--- config.mk ---
export PLATFORM = asap7
export DESIGN_NAME = dice_roller_mux_display
export DESIGN_NICKNAME = d
export VERILOG_FILES = /design/src/rtl/dice_roller_mux_display.sv
export SDC_FILE = /design/constraint.sdc
export NUM_CORES = 1
export LEC_CHECK = 0
export ABC_CLOCK_PERIOD_IN_PS = 580
export BUFFER_PORTS_ARGS = -buffer_cell BUFx2_ASAP7_75t_R
export CAP_MARGIN = 25
export CORE_MARGIN = 0.5
export CORE_UTILIZATION = 45
export CORNER = WC
export CTS_BUF_LIST = BUFx8_ASAP7_75t_R
export CTS_CLUSTER_SIZE = 14
export DETAILED_ROUTE_END_ITERATION = 10
export GPL_ROUTABILITY_DRIVEN = 0
export MAX_ROUTING_LAYER = M5
export PLACE_DENSITY = 0.66
export SLEW_MARGIN = 5
export SYNTH_ARGS = -nofsm -noshare
export SYNTH_HDL_FRONTEND = slang
export SYNTH_SLANG_ARGS = --single-unit
export TNS_END_PERCENT = 100
--- constraint.sdc ---
# times in ps, capacitances in fF
create_clock -name clk -period 580 [get_ports clk]
set_clock_uncertainty 20 [all_clocks]
set_input_delay 116 -clock clk [delete_from_list [all_inputs] [get_ports clk]]
set_output_delay 116 -clock clk [all_outputs]
set_load 1 [all_outputs]
--- src/rtl/dice_roller_mux_display.sv ---
// rtl/dice_roller_mux_display.sv - multi-die roller with LFSR rejection sampler, double-dabble BCD and scanned 7-seg driver
module dice_roller_mux_display #(
  parameter int          NUM_DIGITS = 4,
  parameter int          SCAN_DIV   = 1024,
  parameter int          MAX_DICE   = 4,
  parameter logic [15:0] SEED       = 16'hACE1,
  localparam int         CW         = (MAX_DICE > 1) ? $clog2(MAX_DICE) : 1
) (
  input  logic                  clk,
  input  logic                  rst_n,
  input  logic                  roll,
  input  logic [2:0]            die_sel,
  input  logic [CW-1:0]         dice_cnt,
  output logic [6:0]            seg,
  output logic [NUM_DIGITS-1:0] an,
  output logic [8:0]            total,
  output logic                  busy,
  output logic                  done
);

  localparam int RW = CW + 1;
  localparam int SW = $clog2(SCAN_DIV);
  localparam int IW = $clog2(NUM_DIGITS);

  typedef enum logic [1:0] {IDLE, DRAW, CONVERT} state_t;

  state_t        state_q, state_d;
  logic [15:0]   lfsr_q, lfsr_d;
  logic          roll_q;
  logic [2:0]    sel_q, sel_d;
  logic [RW-1:0] rem_q, rem_d;
  logic [8:0]    acc_q, acc_d;
  logic [20:0]   dd_q, dd_d, dd_adj, dd_shift;
  logic [3:0]    cnt_q, cnt_d;
  logic [8:0]    total_q, total_d;
  logic [11:0]   disp_q, disp_d;
  logic          busy_q, busy_d, done_q, done_d;
  logic [6:0]    sides, mask, cand;

  logic [SW-1:0]         scan_q, scan_d;
  logic [IW-1:0]         idx_q, idx_d;
  logic                  scan_last;
  logic [NUM_DIGITS-1:0] an_q, an_d;
  logic [6:0]            seg_q, seg_d;

  function automatic logic [6:0] seg_code(input logic [3:0] d);
    case (d)
      4'd0:    seg_code = 7'h3F;
      4'd1:    seg_code = 7'h06;
      4'd2:    seg_code = 7'h5B;
      4'd3:    seg_code = 7'h4F;
      4'd4:    seg_code = 7'h66;
      4'd5:    seg_code = 7'h6D;
      4'd6:    seg_code = 7'h7D;
      4'd7:    seg_code = 7'h07;
      4'd8:    seg_code = 7'h7F;
      4'd9:    seg_code = 7'h6F;
      default: seg_code = 7'h00;
    endcase
  endfunction

  // Galois form of x^16+x^14+x^13+x^11+1, right-shifting
  assign lfsr_d = {1'b0, lfsr_q[15:1]} ^ (lfsr_q[0] ? 16'hB400 : 16'h0000);

  always_comb begin
    sides = 7'd4;
    mask  = 7'd3;
    case (sel_q)
      3'd0: begin sides = 7'd4;   mask = 7'd3;   end
      3'd1: begin sides = 7'd6;   mask = 7'd7;   end
      3'd2: begin sides = 7'd8;   mask = 7'd7;   end
      3'd3: begin sides = 7'd10;  mask = 7'd15;  end
      3'd4: begin sides = 7'd12;  mask = 7'd15;  end
      3'd5: begin sides = 7'd20;  mask = 7'd31;  end
      3'd6: begin sides = 7'd100; mask = 7'd127; end
      3'd7: begin sides = 7'd2;   mask = 7'd1;   end
      default: ;
    endcase
  end

  assign cand = lfsr_q[6:0] & mask;

  // one double-dabble step: correct each BCD nibble, then shift the whole word
  always_comb begin
    dd_adj = dd_q;
    for (int i = 0; i < 3; i++) begin
      if (dd_q[9+4*i +: 4] >= 4'd5) dd_adj[9+4*i +: 4] = dd_q[9+4*i +: 4] + 4'd3;
    end
    dd_shift = dd_adj << 1;
  end

  always_comb begin
    state_d = state_q;
    sel_d   = sel_q;
    rem_d   = rem_q;
    acc_d   = acc_q;
    dd_d    = dd_q;
    cnt_d   = cnt_q;
    total_d = total_q;
    disp_d  = disp_q;
    busy_d  = busy_q;
    done_d  = 1'b0;
    case (state_q)
      IDLE: begin
        if (roll && !roll_q) begin
          sel_d   = die_sel;
          rem_d   = RW'(dice_cnt) + RW'(1);
          acc_d   = 9'd0;
          busy_d  = 1'b1;
          state_d = DRAW;
        end
      end
      DRAW: begin
        if (cand < sides) begin
          acc_d = acc_q + 9'(cand) + 9'd1;
          rem_d = rem_q - RW'(1);
          if (rem_q == RW'(1)) begin
            dd_d    = {12'd0, acc_d};
            cnt_d   = 4'd0;
            state_d = CONVERT;
          end
        end
      end
      CONVERT: begin
        dd_d  = dd_shift;
        cnt_d = cnt_q + 4'd1;
        if (cnt_q == 4'd8) begin
          total_d = acc_q;
          disp_d  = dd_shift[20:9];
          done_d  = 1'b1;
          busy_d  = 1'b0;
          state_d = IDLE;
        end
      end
      default: state_d = IDLE;
    endcase
  end

  always_ff @(posedge clk or negedge rst_n) begin
    if (!rst_n) begin
      state_q <= IDLE;
      lfsr_q  <= SEED;
      roll_q  <= 1'b0;
      sel_q   <= 3'd0;
      rem_q   <= '0;
      acc_q   <= 9'd0;
      dd_q    <= 21'd0;
      cnt_q   <= 4'd0;
      total_q <= 9'd0;
      disp_q  <= 12'd0;
      busy_q  <= 1'b0;
      done_q  <= 1'b0;
    end else begin
      state_q <= state_d;
      lfsr_q  <= lfsr_d;
      roll_q  <= roll;
      sel_q   <= sel_d;
      rem_q   <= rem_d;
      acc_q   <= acc_d;
      dd_q    <= dd_d;
      cnt_q   <= cnt_d;
      total_q <= total_d;
      disp_q  <= disp_d;
      busy_q  <= busy_d;
      done_q  <= done_d;
    end
  end

  // an/seg are built from the next index and next display value so they move together
  assign scan_last = (scan_q == SW'(SCAN_DIV - 1));
  assign scan_d    = scan_last ? '0 : scan_q + SW'(1);

  always_comb begin
    idx_d = idx_q;
    if (scan_last) idx_d = (idx_q == IW'(NUM_DIGITS - 1)) ? '0 : idx_q + IW'(1);
  end

  assign an_d = ~(NUM_DIGITS'(1) << idx_d);

  always_comb begin
    seg_d = 7'h00;
    if (idx_d == IW'(0))
      seg_d = seg_code(disp_d[3:0]);
    else if (idx_d == IW'(1)) begin
      if (disp_d[11:4] != 8'd0) seg_d = seg_code(disp_d[7:4]);
    end else if (idx_d == IW'(2)) begin
      if (disp_d[11:8] != 4'd0) seg_d = seg_code(disp_d[11:8]);
    end
  end

  always_ff @(posedge clk or negedge rst_n) begin
    if (!rst_n) begin
      scan_q <= '0;
      idx_q  <= '0;
      an_q   <= {{(NUM_DIGITS-1){1'b1}}, 1'b0};
      seg_q  <= 7'h3F;
    end else begin
      scan_q <= scan_d;
      idx_q  <= idx_d;
      an_q   <= an_d;
      seg_q  <= seg_d;
    end
  end

  assign seg   = seg_q;
  assign an    = an_q;
  assign total = total_q;
  assign busy  = busy_q;
  assign done  = done_q;

endmodule

==> results of run 1 <==
==> layout by cell type, fill, tap and decap left out, types with 7 or more instances in the layout <==
cell type	instances
AND2x2	14
AND3x1	16
AO21x1	48
BUFx2	99
BUFx3	10
BUFx6f	11
BUFx8	9
DFFASRHQNx1	105
INVx1	58
INVx2	7
MAJx2	7
NAND2x1	35
NOR2x1	12
OA211x2	17
OA21x2	40
OAI21x1	14
OAI22x1	15
OR2x2	14
OR3x1	29
TIEHIx1	105
XNOR2x2	20
XOR2x2	12
==> flip-flops by register name (all words and copies together), names as in the netlist <==
register,cells
acc_q,9
an,4
busy,1
cnt_q,4
dd_q,21
disp_q,12
done,1
idx_q,2
lfsr_q,16
rem_q,3
roll_q,1
scan_q,10
seg,7
sel_q,3
state_q,2
total,9
==> metrics by stage <==
stage | std cells | power, mW | worst slack, ps
global route | 872 | 0.804 | -19.9
global placement | 847 | 0.639 | -12.0
floorplan | 659 | 0.564 | -50.0
CTS | 869 | 0.769 | -6.93
finish | 872 | 0.774 | -8.02
detailed placement | 847 | 0.645 | -23.6
==> logic make-up (layout without fill, tap and decap cells) <==
| group | Yosys count | in the layout | share of synthesized area (%) |
|---|---|---|---|
| buf+inv | 97 | 209 | 6.72 |
| xor+xnor | 34 | 34 | 6.54 |
| simple gates | 146 | 146 | 16.1 |
| other cells | 1 | 105 | 0.0522 |
| compound gates | 164 | 165 | 21.8 |
| flops | 105 | 105 | 47.5 |
| fa+ha+maj | 8 | 8 | 1.34 |
==> report_power, final <==
group	internal, mW	switching (mW)	total (mW)	leakage, nW
Clock	0.0481	0.0626	0.111	42.7
Sequential	0.199	0.0327	0.232	224
Combinational	0.220	0.209	0.430	836
Total	0.468	0.305	0.774	1100
==> cell type report <==
cell class / count / share of cell area, %
clock buffers: 9 / 1.54
clock inverters: 7 / 1.11
inverters: 69 / 3.22
multi-input cells: 353 / 37.9
flip-flops and latches: 105 / 38.8
well taps: 100 / 2.85
tie cells: 105 / 4.48
repair buffers: 124 / 10.1
==> repair_timing <==
action                     CTS  global route
setup endpoints to repair   37            27
gates resized for setup     14            11
cloned                       0             1
setup buffers                7             2
pin swaps                   11            10
hold buffers                 0             0
==> layer usage <==
metal	part of all wire (%)	up-vias
M1	-	2212
M2	38	3260
M3	54	245
M4	5.5	42
M5	2.3	0
M6	0	0
M7	0	-
==> worst max-delay path, stage by stage (launching register included) <==
cell and delay (ps):
DFFASRHQNx1 105, INVx4 16, OR5x2 95, INVx3 27, OA211x2 44, AO21x2 33
INVx4 12, OR4x1 67, OR4x1 56, AND4x2 38, AO222x2 66
==> path summary, 6_finish.rpt <==
path                       startpoint   endpoint  slack (ps)
max                        state_q[0]     seg[0]          -8
min                              roll     roll_q          18
max reg2reg                state_q[0]     seg[0]          -8
min reg2reg                 lfsr_q[9]  lfsr_q[8]          47
max in group asynchronous       rst_n   acc_q[2]         341
min in group asynchronous       rst_n   sel_q[1]          37
==> impl_metrics.py, run 1 <==
metrics = {
    "setup_path": {
        "crit_required_ps": 633,
        "end_kind": "flip-flop",
        "worst-path-max-fanout": 5,
        "crit_arrival_ps": 641,
        "crit_type": "reg -> reg",
        "start_kind": "flip-flop",
        "rr_worst_depth": 10,
    },
    "clock_tree": {
        "cts.path.max_buffers": 2,
        "h-tree-depth": 3,
        "clock_sinks": 105,
        "cts_root_buf": "BUFx8",
        "tritoncts": "built",
        "clk_latency_ps": 80,
        "cts_made_buffers": 9,
        "clk_pin_slew_ps": 30,
    },
    "drt": {
        "num_vias": 5759,
        "drt-total-wl_um": 1550,
        "wire_per_inst_um": 1.78,
        "ant_nets": 0,
        "first_pass_iters": 4,
        "avgViaCountPerCell": 6.60,
        "remaining_drc_errors": 0,
        "wl_m3_um": 845,
        "wl_m4_um": 85,
        "drt-initial-drc-count": 152,
        "m2Wirelength_um": 585,
    },
    "timing": {
        "grt_setup_unrepaired": "true",
        "finalSetupTns_ps": -29.4,
        "worst_slew_pin_slew_ps": 213,
        "slew_viol_final": 0,
        "holdWs_ps": 18.3,
        "hold_viol": 0,
        "max_freq_mhz": 1700,
        "setup_ws_ps": -8.02,
        "relSlewSlack_pct": 33.3,
        "period_share_pct": 101,
        "min_period_ps": 588,
        "finalSetupViolCount": 7,
    },
    "finish": {
        "seqCellArea_um2": 39.8,
        "multiInputGateArea_um2": 38.9,
        "drive_gt1_share_pct": 38.5,
        "diodes": 0,
        "design_area_um2": 102,
        "utilization_pct": 56.0,
        "nNetsFinal": 776,
        "fillCellCount": 902,
        "syn_to_final_growth_pct": 22.3,
    },
    "global_route": {
        "grt_max_degree": 50,
        "use_m2_pct": 20.9,
        "grt_pass1_vias": 5501,
        "grt_pass1_wl_um": 2550,
        "m3_usage_pct": 19.9,
        "use_m4_pct": 1.32,
        "grt.overflow.total": 0,
        "grt_use_total_pct": 12.0,
        "grt_busiest_layer": "M2",
    },
    "worst_hold_path": {
        "holdPathStages": 1,
        "worst_hold_path_type": "in -> reg",
    },
    "status": {
        "failed_checks": "negative setup slack",
        "status": "finished with violations",
    },
    "yosys": {
        "synthArstFlopShare_pct": 100,
        "yosysTopAreaCellShare_pct": 47.5,
        "syn_inst": 555,
        "ys_ff_latch": 105,
        "yosys_warnings": 1,
        "ys_seq_area_share_pct": 47.5,
        "ys_top_cells_by_area": "DFFASRHQNx1 (48%), AO21x1 (5.1%), OA21x2 (4.9%)",
        "synth-main-ff-cell": "DFFASRHQNx1",
        "netlist_area_um2": 83.8,
        "yosys.area.top_type": "DFFASRHQNx1",
        "yosys.cell_count.top_type": "DFFASRHQNx1",
        "synth_cell_type_count": 44,
        "avgSynthCellArea_um2": 0.151,
        "netlist_top_cells_count": "DFFASRHQNx1 (105), INVx1 (60), AO21x1 (49)",
    },
    "floorplan": {
        "io_pins": 30,
        "die_w_um": 14.6,
        "core_um2": 183,
        "num_rows": 50,
        "die_h_um": 14.6,
        "die-area_um2": 214,
        "start_util_pct": 45.8,
    },
    "power": {
        "powerDensity_nw_per_um2": 7550,
        "p_leak_nw": 1100,
        "ir_drop_mv": 2.60,
    },
    "placement": {
        "place_area_um2": 98.3,
        "dp_hpwl_um": 1160,
        "portBuffers": 29,
    },
    "run": {
        "cap_violations": 0,
    },
}
No activity file was read; power rests on OpenSTA's default activity.
==> run 2, diff against run 1 <==
Settings changed: SETUP_SLACK_MARGIN set to 5.0.
==> impl_metrics.py, run 2 (synthesis results as in run 1) <==
metrics = {
    "timing": {
        "hold_viol": 0,
        "holdWs_ps": 15.6,
        "min_period_ps": 591,
        "relSlewSlack_pct": 38.8,
        "finalSetupTns_ps": -40.8,
        "max_freq_mhz": 1690,
        "worst_slew_pin_slew_ps": 196,
        "grt_setup_unrepaired": "true",
        "setup_ws_ps": -11.0,
        "period_share_pct": 102,
        "finalSetupViolCount": 8,
        "slew_viol_final": 0,
    },
    "clock_tree": {
        "clk_pin_slew_ps": 32,
        "clk_latency_ps": 82,
        "cts_hold_buf": 0,
        "h-tree-depth": 3,
        "cts_root_buf": "BUFx8",
        "cts.path.max_buffers": 2,
        "clock_sinks": 105,
        "tritoncts": "built",
        "cts_made_buffers": 9,
    },
    "drt": {
        "remaining_drc_errors": 0,
        "first_pass_iters": 4,
        "num_vias": 5747,
        "drt-total-wl_um": 1570,
        "wire_per_inst_um": 1.78,
        "avgViaCountPerCell": 6.53,
        "ant_nets": 0,
        "drt-initial-drc-count": 141,
    },
    "global_route": {
        "grt.overflow.total": 0,
        "grt_use_total_pct": 12.1,
        "grt_pass1_wl_um": 2580,
        "grt_pass1_vias": 5408,
        "grt_max_degree": 49,
    },
    "power": {
        "p_int_mw": 0.471,
        "powerDensity_nw_per_um2": 7540,
        "swShare_pct": 39.6,
        "seq_power_share_pct": 29.7,
        "ir_drop_mv": 2.47,
        "p_leak_nw": 1140,
        "switchingPower_mw": 0.310,
        "pwr-share-clk_pct": 14.8,
        "combinationalPowerShare_pct": 55.5,
    },
    "floorplan": {
        "die_w_um": 14.6,
        "num_rows": 50,
        "start_util_pct": 45.8,
        "core_um2": 183,
        "io_pins": 30,
        "die-area_um2": 214,
        "die_h_um": 14.6,
    },
    "setup_path": {
        "end_kind": "flip-flop",
        "crit_path_start": "cnt_q[0]",
        "crit_arrival_ps": 645,
        "crit_type": "reg -> reg",
        "crit_required_ps": 634,
        "worst-path-max-fanout": 5,
        "start_kind": "flip-flop",
        "rr_startpoint": "cnt_q[0]",
    },
    "finish": {
        "utilization_pct": 56.7,
        "nNetsFinal": 784,
        "mostFrequentLayoutCells": "DFFASRHQNx1 (105), TIEHIx1 (105), BUFx2 (102), INVx1 (58), AO21x1 (46)",
        "syn_to_final_growth_pct": 23.8,
        "regMostFlops": "dd_q",
        "drive_gt1_share_pct": 39.7,
        "largest_reg_flops": 21,
        "top_regs": "dd_q: 21 flops, lfsr_q: 16 flops, disp_q: 12 flops",
        "diodes": 0,
    },
    "worst_hold_path": {
        "hp-start": "roll",
        "worst_hold_path_type": "in -> reg",
    },
    "status": {
        "status": "finished with violations",
        "failed_checks": "negative setup slack",
    },
    "run": {
        "cap_violations": 0,
    },
    "placement": {
        "dp_hpwl_um": 1160,
        "portBuffers": 29,
    },
}
[run 2: cell count changes in the layout (fill, tap and decap cells not counted), sizes merged]
| cell | change |
|---|---|
| BUF | +8 |
[run 2: critical path: stages, from the launching register on]
cell         delay, ps
DFFASRHQNx1         93
INVx1               23
OR5x2              109
INVx3               24
OA211x2             43
AO21x2              33
INVx4               12
OR4x1               65
OR4x1               56
AND4x2              38
AO222x2             67
[run 2: layer usage]
metal / wire (µm) / vias to the layer above / share of wire (%) / track usage, %
M1: - / 2227 / - / -
M3: 850 / 214 / 54 / 20.0
M4: 77 / 32 / 4.9 / 1.32
M5: 33 / 0 / 2.1 / 2.59
M7: 0 / - / 0 / -
M2: 607 / 3274 / 39 / 21.4
M6: 0 / 0 / 0 / -
[run 2: cell type report]
cell class	instances	area, µm²
Sequential cell	105	39.8
Clock buffer	9	1.57
Clock inverter	7	1.25
Tie cell	105	4.59
Multi-Input combinational cell	353	39.3
Tap cell	100	2.92
Fill cell	941	79.2
Inverter	69	3.30
Timing Repair Buffer	132	11.0
[run 2: final timing paths]
path,to,slack [ps],cells after the start
hold reg to reg,lfsr_q[9],44,1
hold / removal,roll_q,16,1
min in group asynchronous,sel_q[1],33,1
setup reg to reg,seg[2],-11,10
setup / recovery,seg[2],-11,10
max in group asynchronous,seg[0],350,2
[run 2: stage by stage]
stage	power, mW	cells	instance area (µm²)	setup WS [ps]
floorplan	0.564	659	89.0	-50.0
global placement	0.640	842	98.1	-10.4
detailed placement	0.647	842	98.1	-15.4
CTS	0.768	867	102	-7.74
global route	0.813	880	104	-19.2
finish	0.782	880	104	-11.0
[run 2: timing repair]
item	in CTS	in global routing
resized for setup	8	23
pin swaps	10	18
setup buffers	8	12
gates cloned	1	1
setup endpoints to repair	18	32
[run 2: power groups by stage]
| stage | Clock, mW | Combinational, mW | Sequential, mW |
|---|---|---|---|
| floorplan | 0 | 0.328 | 0.237 |
| global placement | 0 | 0.405 | 0.235 |
| detailed placement | 0 | 0.411 | 0.236 |
| CTS | 0.118 | 0.418 | 0.232 |
| global route | 0.123 | 0.455 | 0.235 |
| finish | 0.116 | 0.434 | 0.232 |
==> run 3, diff against run 2 <==
--- a/config.mk
+++ b/config.mk
@@ -11,3 +11,3 @@
 export CORE_MARGIN = 0.5
-export CORE_UTILIZATION = 45
+export CORE_UTILIZATION = 57
 export CORNER = WC
@@ -18,4 +18,5 @@
 export MAX_ROUTING_LAYER = M5
-export PLACE_DENSITY = 0.66
+export PLACE_DENSITY = 0.8
 export SETUP_SLACK_MARGIN = 5.0
+export SKIP_LAST_GASP = 1
 export SLEW_MARGIN = 5
--- a/constraint.sdc
+++ b/constraint.sdc
@@ -5,2 +5,2 @@
 set_output_delay 116 -clock clk [all_outputs]
-set_load 1 [all_outputs]
+set_load 2 [all_outputs]
==> impl_metrics.py, run 3 (synthesis results as in run 1) <==
metrics = {
    "timing": {
        "grt_setup_unrepaired": "true",
        "finalSetupViolCount": 8,
        "worst_slew_pin_slew_ps": 184,
        "finalSetupTns_ps": -49.6,
        "min_period_ps": 593,
        "period_share_pct": 102,
        "relSlewSlack_pct": 42.5,
        "max_freq_mhz": 1690,
        "slew_viol_final": 0,
        "setup_ws_ps": -12.8,
        "hold_viol": 0,
    },
    "finish": {
        "nNetsFinal": 782,
        "diodes": 0,
        "layout_commonest_cell": "BUFx2",
        "largest_reg_flops": 21,
        "seqCellArea_um2": 39.8,
        "drive_gt1_share_pct": 39.1,
        "syn_to_final_growth_pct": 21.7,
        "fin_cells": 866,
        "mostFrequentLayoutCells": "BUFx2 (107), DFFASRHQNx1 (105), TIEHIx1 (105), INVx1 (58), AO21x1 (45)",
        "multiInputGateArea_um2": 39.0,
        "regMostFlops": "dd_q",
        "top_regs": "dd_q: 21 flops, lfsr_q: 16 flops, disp_q: 12 flops",
        "fillCellCount": 663,
    },
    "global_route": {
        "grt_use_total_pct": 14.4,
        "grt_busiest_layer": "M3",
        "use_m2_pct": 24.3,
        "use_m4_pct": 1.96,
        "grt_pass1_wl_um": 2520,
        "grt_max_degree": 38,
        "grt_pass1_vias": 5503,
        "m3_usage_pct": 24.5,
        "grt.overflow.total": 0,
    },
    "run": {
        "cap_violations": 0,
    },
    "power": {
        "pwr-share-clk_pct": 14.4,
        "p_leak_nw": 1110,
        "switchingPower_mw": 0.309,
        "seq_power_share_pct": 30.2,
        "powerDensity_nw_per_um2": 7570,
        "ir_drop_mv": 2.30,
        "swShare_pct": 40.0,
        "p_int_mw": 0.462,
        "combinationalPowerShare_pct": 55.4,
    },
    "floorplan": {
        "io_pins": 30,
        "die_h_um": 13.1,
        "num_rows": 44,
        "die-area_um2": 172,
        "start_util_pct": 58.6,
        "core_um2": 143,
        "die_w_um": 13.1,
    },
    "clock_tree": {
        "h-tree-depth": 3,
        "clock_sinks": 105,
        "cts_made_buffers": 9,
        "tritoncts": "built",
        "cts_root_buf": "BUFx8",
        "clk_latency_ps": 81,
        "cts.path.max_buffers": 2,
        "clk_pin_slew_ps": 31,
    },
    "setup_path": {
        "crit_arrival_ps": 646,
        "start_kind": "flip-flop",
        "crit_type": "reg -> reg",
        "critPathMaxStageDelay_ps": 103,
        "cpMostUsedCell": "OA211x2",
        "crit_buf_inv": 2,
        "cp_top_family": "compound AO/OA/AOI/OAI gates",
        "end_kind": "flip-flop",
        "crit_chain": "BUFx6f, XNOR2x1, OR3x1, BUFx3, AND3x1, OA33x2, OA211x2, OR2x2, AO21x1, OA211x2",
        "worst-path-max-fanout": 7,
        "crit_required_ps": 633,
        "r2r_slack_ps": -13,
        "slowest_stage": "DFFASRHQNx1",
    },
    "drt": {
        "first_pass_iters": 4,
        "num_vias": 5935,
        "wl_m4_um": 117,
        "ant_nets": 0,
        "m2Wirelength_um": 540,
        "remaining_drc_errors": 0,
        "avgViaCountPerCell": 6.85,
        "wl_m3_um": 843,
        "drt-initial-drc-count": 137,
        "wire_per_inst_um": 1.77,
        "drt-total-wl_um": 1530,
    },
    "placement": {
        "placed_cells_incl_taps": 831,
        "dp_slack_ps": -13.1,
        "portBuffers": 29,
        "dp_hpwl_um": 1140,
    },
    "worst_hold_path": {
        "worst_hold_path_type": "in -> reg",
    },
    "status": {
        "failed_checks": "negative setup slack",
        "status": "finished with violations",
    },
}
-- run 3: path summary, 6_finish.rpt --
check,start,to,depth (start not counted)
max,sel_q[0],dd_q[7],10
min reg2reg,lfsr_q[10],lfsr_q[9],1
max in group asynchronous,rst_n,lfsr_q[6],2
min,roll,roll_q,1
max reg2reg,sel_q[0],dd_q[7],10
min in group asynchronous,rst_n,lfsr_q[2],1
-- run 3: power by group through the flow --
| stage | Combinational, mW | Clock (mW) | Sequential, mW |
|---|---|---|---|
| floorplan | 0.332 | 0 | 0.237 |
| global placement | 0.400 | 0 | 0.236 |
| detailed placement | 0.406 | 0 | 0.237 |
| CTS | 0.417 | 0.112 | 0.233 |
| global route | 0.446 | 0.117 | 0.235 |
| finish | 0.428 | 0.111 | 0.233 |
-- run 3: area by class of cell --
type	count	share of cell area, %
Timing Repair Buffer	130	10.1
Sequential cell	105	39.0
Clock inverter	7	0.744
Tie cell	105	4.50
Multi-Input combinational cell	353	38.3
Clock buffer	9	1.54
Inverter	69	3.23
Tap cell	88	2.52
-- run 3: repair_timing --
item / 4_1_cts / 5_1_grt
hold buffers: 0 / 0
gates resized for setup: 8 / 9
setup buffers: 12 / 7
cloned: 0 / 1
setup endpoints to repair: 30 / 20
pin swaps: 13 / 10
-- run 3: metrics by stage --
stage / hold slack [ps] / area (µm²) / util (%) / total power [mW]
2_1_floorplan: 47.2 / 89.0 / - / 0.568
3_3_place_gp: 48.6 / 97.6 / 68.2 / 0.636
3_5_place_dp: 49.0 / 97.6 / 68.2 / 0.643
4_1_cts: 15.2 / 101 / 70.6 / 0.761
5_1_grt: 13.0 / 102 / 71.3 / 0.799
6_report: 17.7 / 102 / 71.3 / 0.772
-- run 3: per-layer routing --
layer,share of wire [%],vias up
M7,0,-
M6,0,0
M5,2.0,0
M4,7.6,36
M3,55,347
M2,35,3328
M1,-,2224
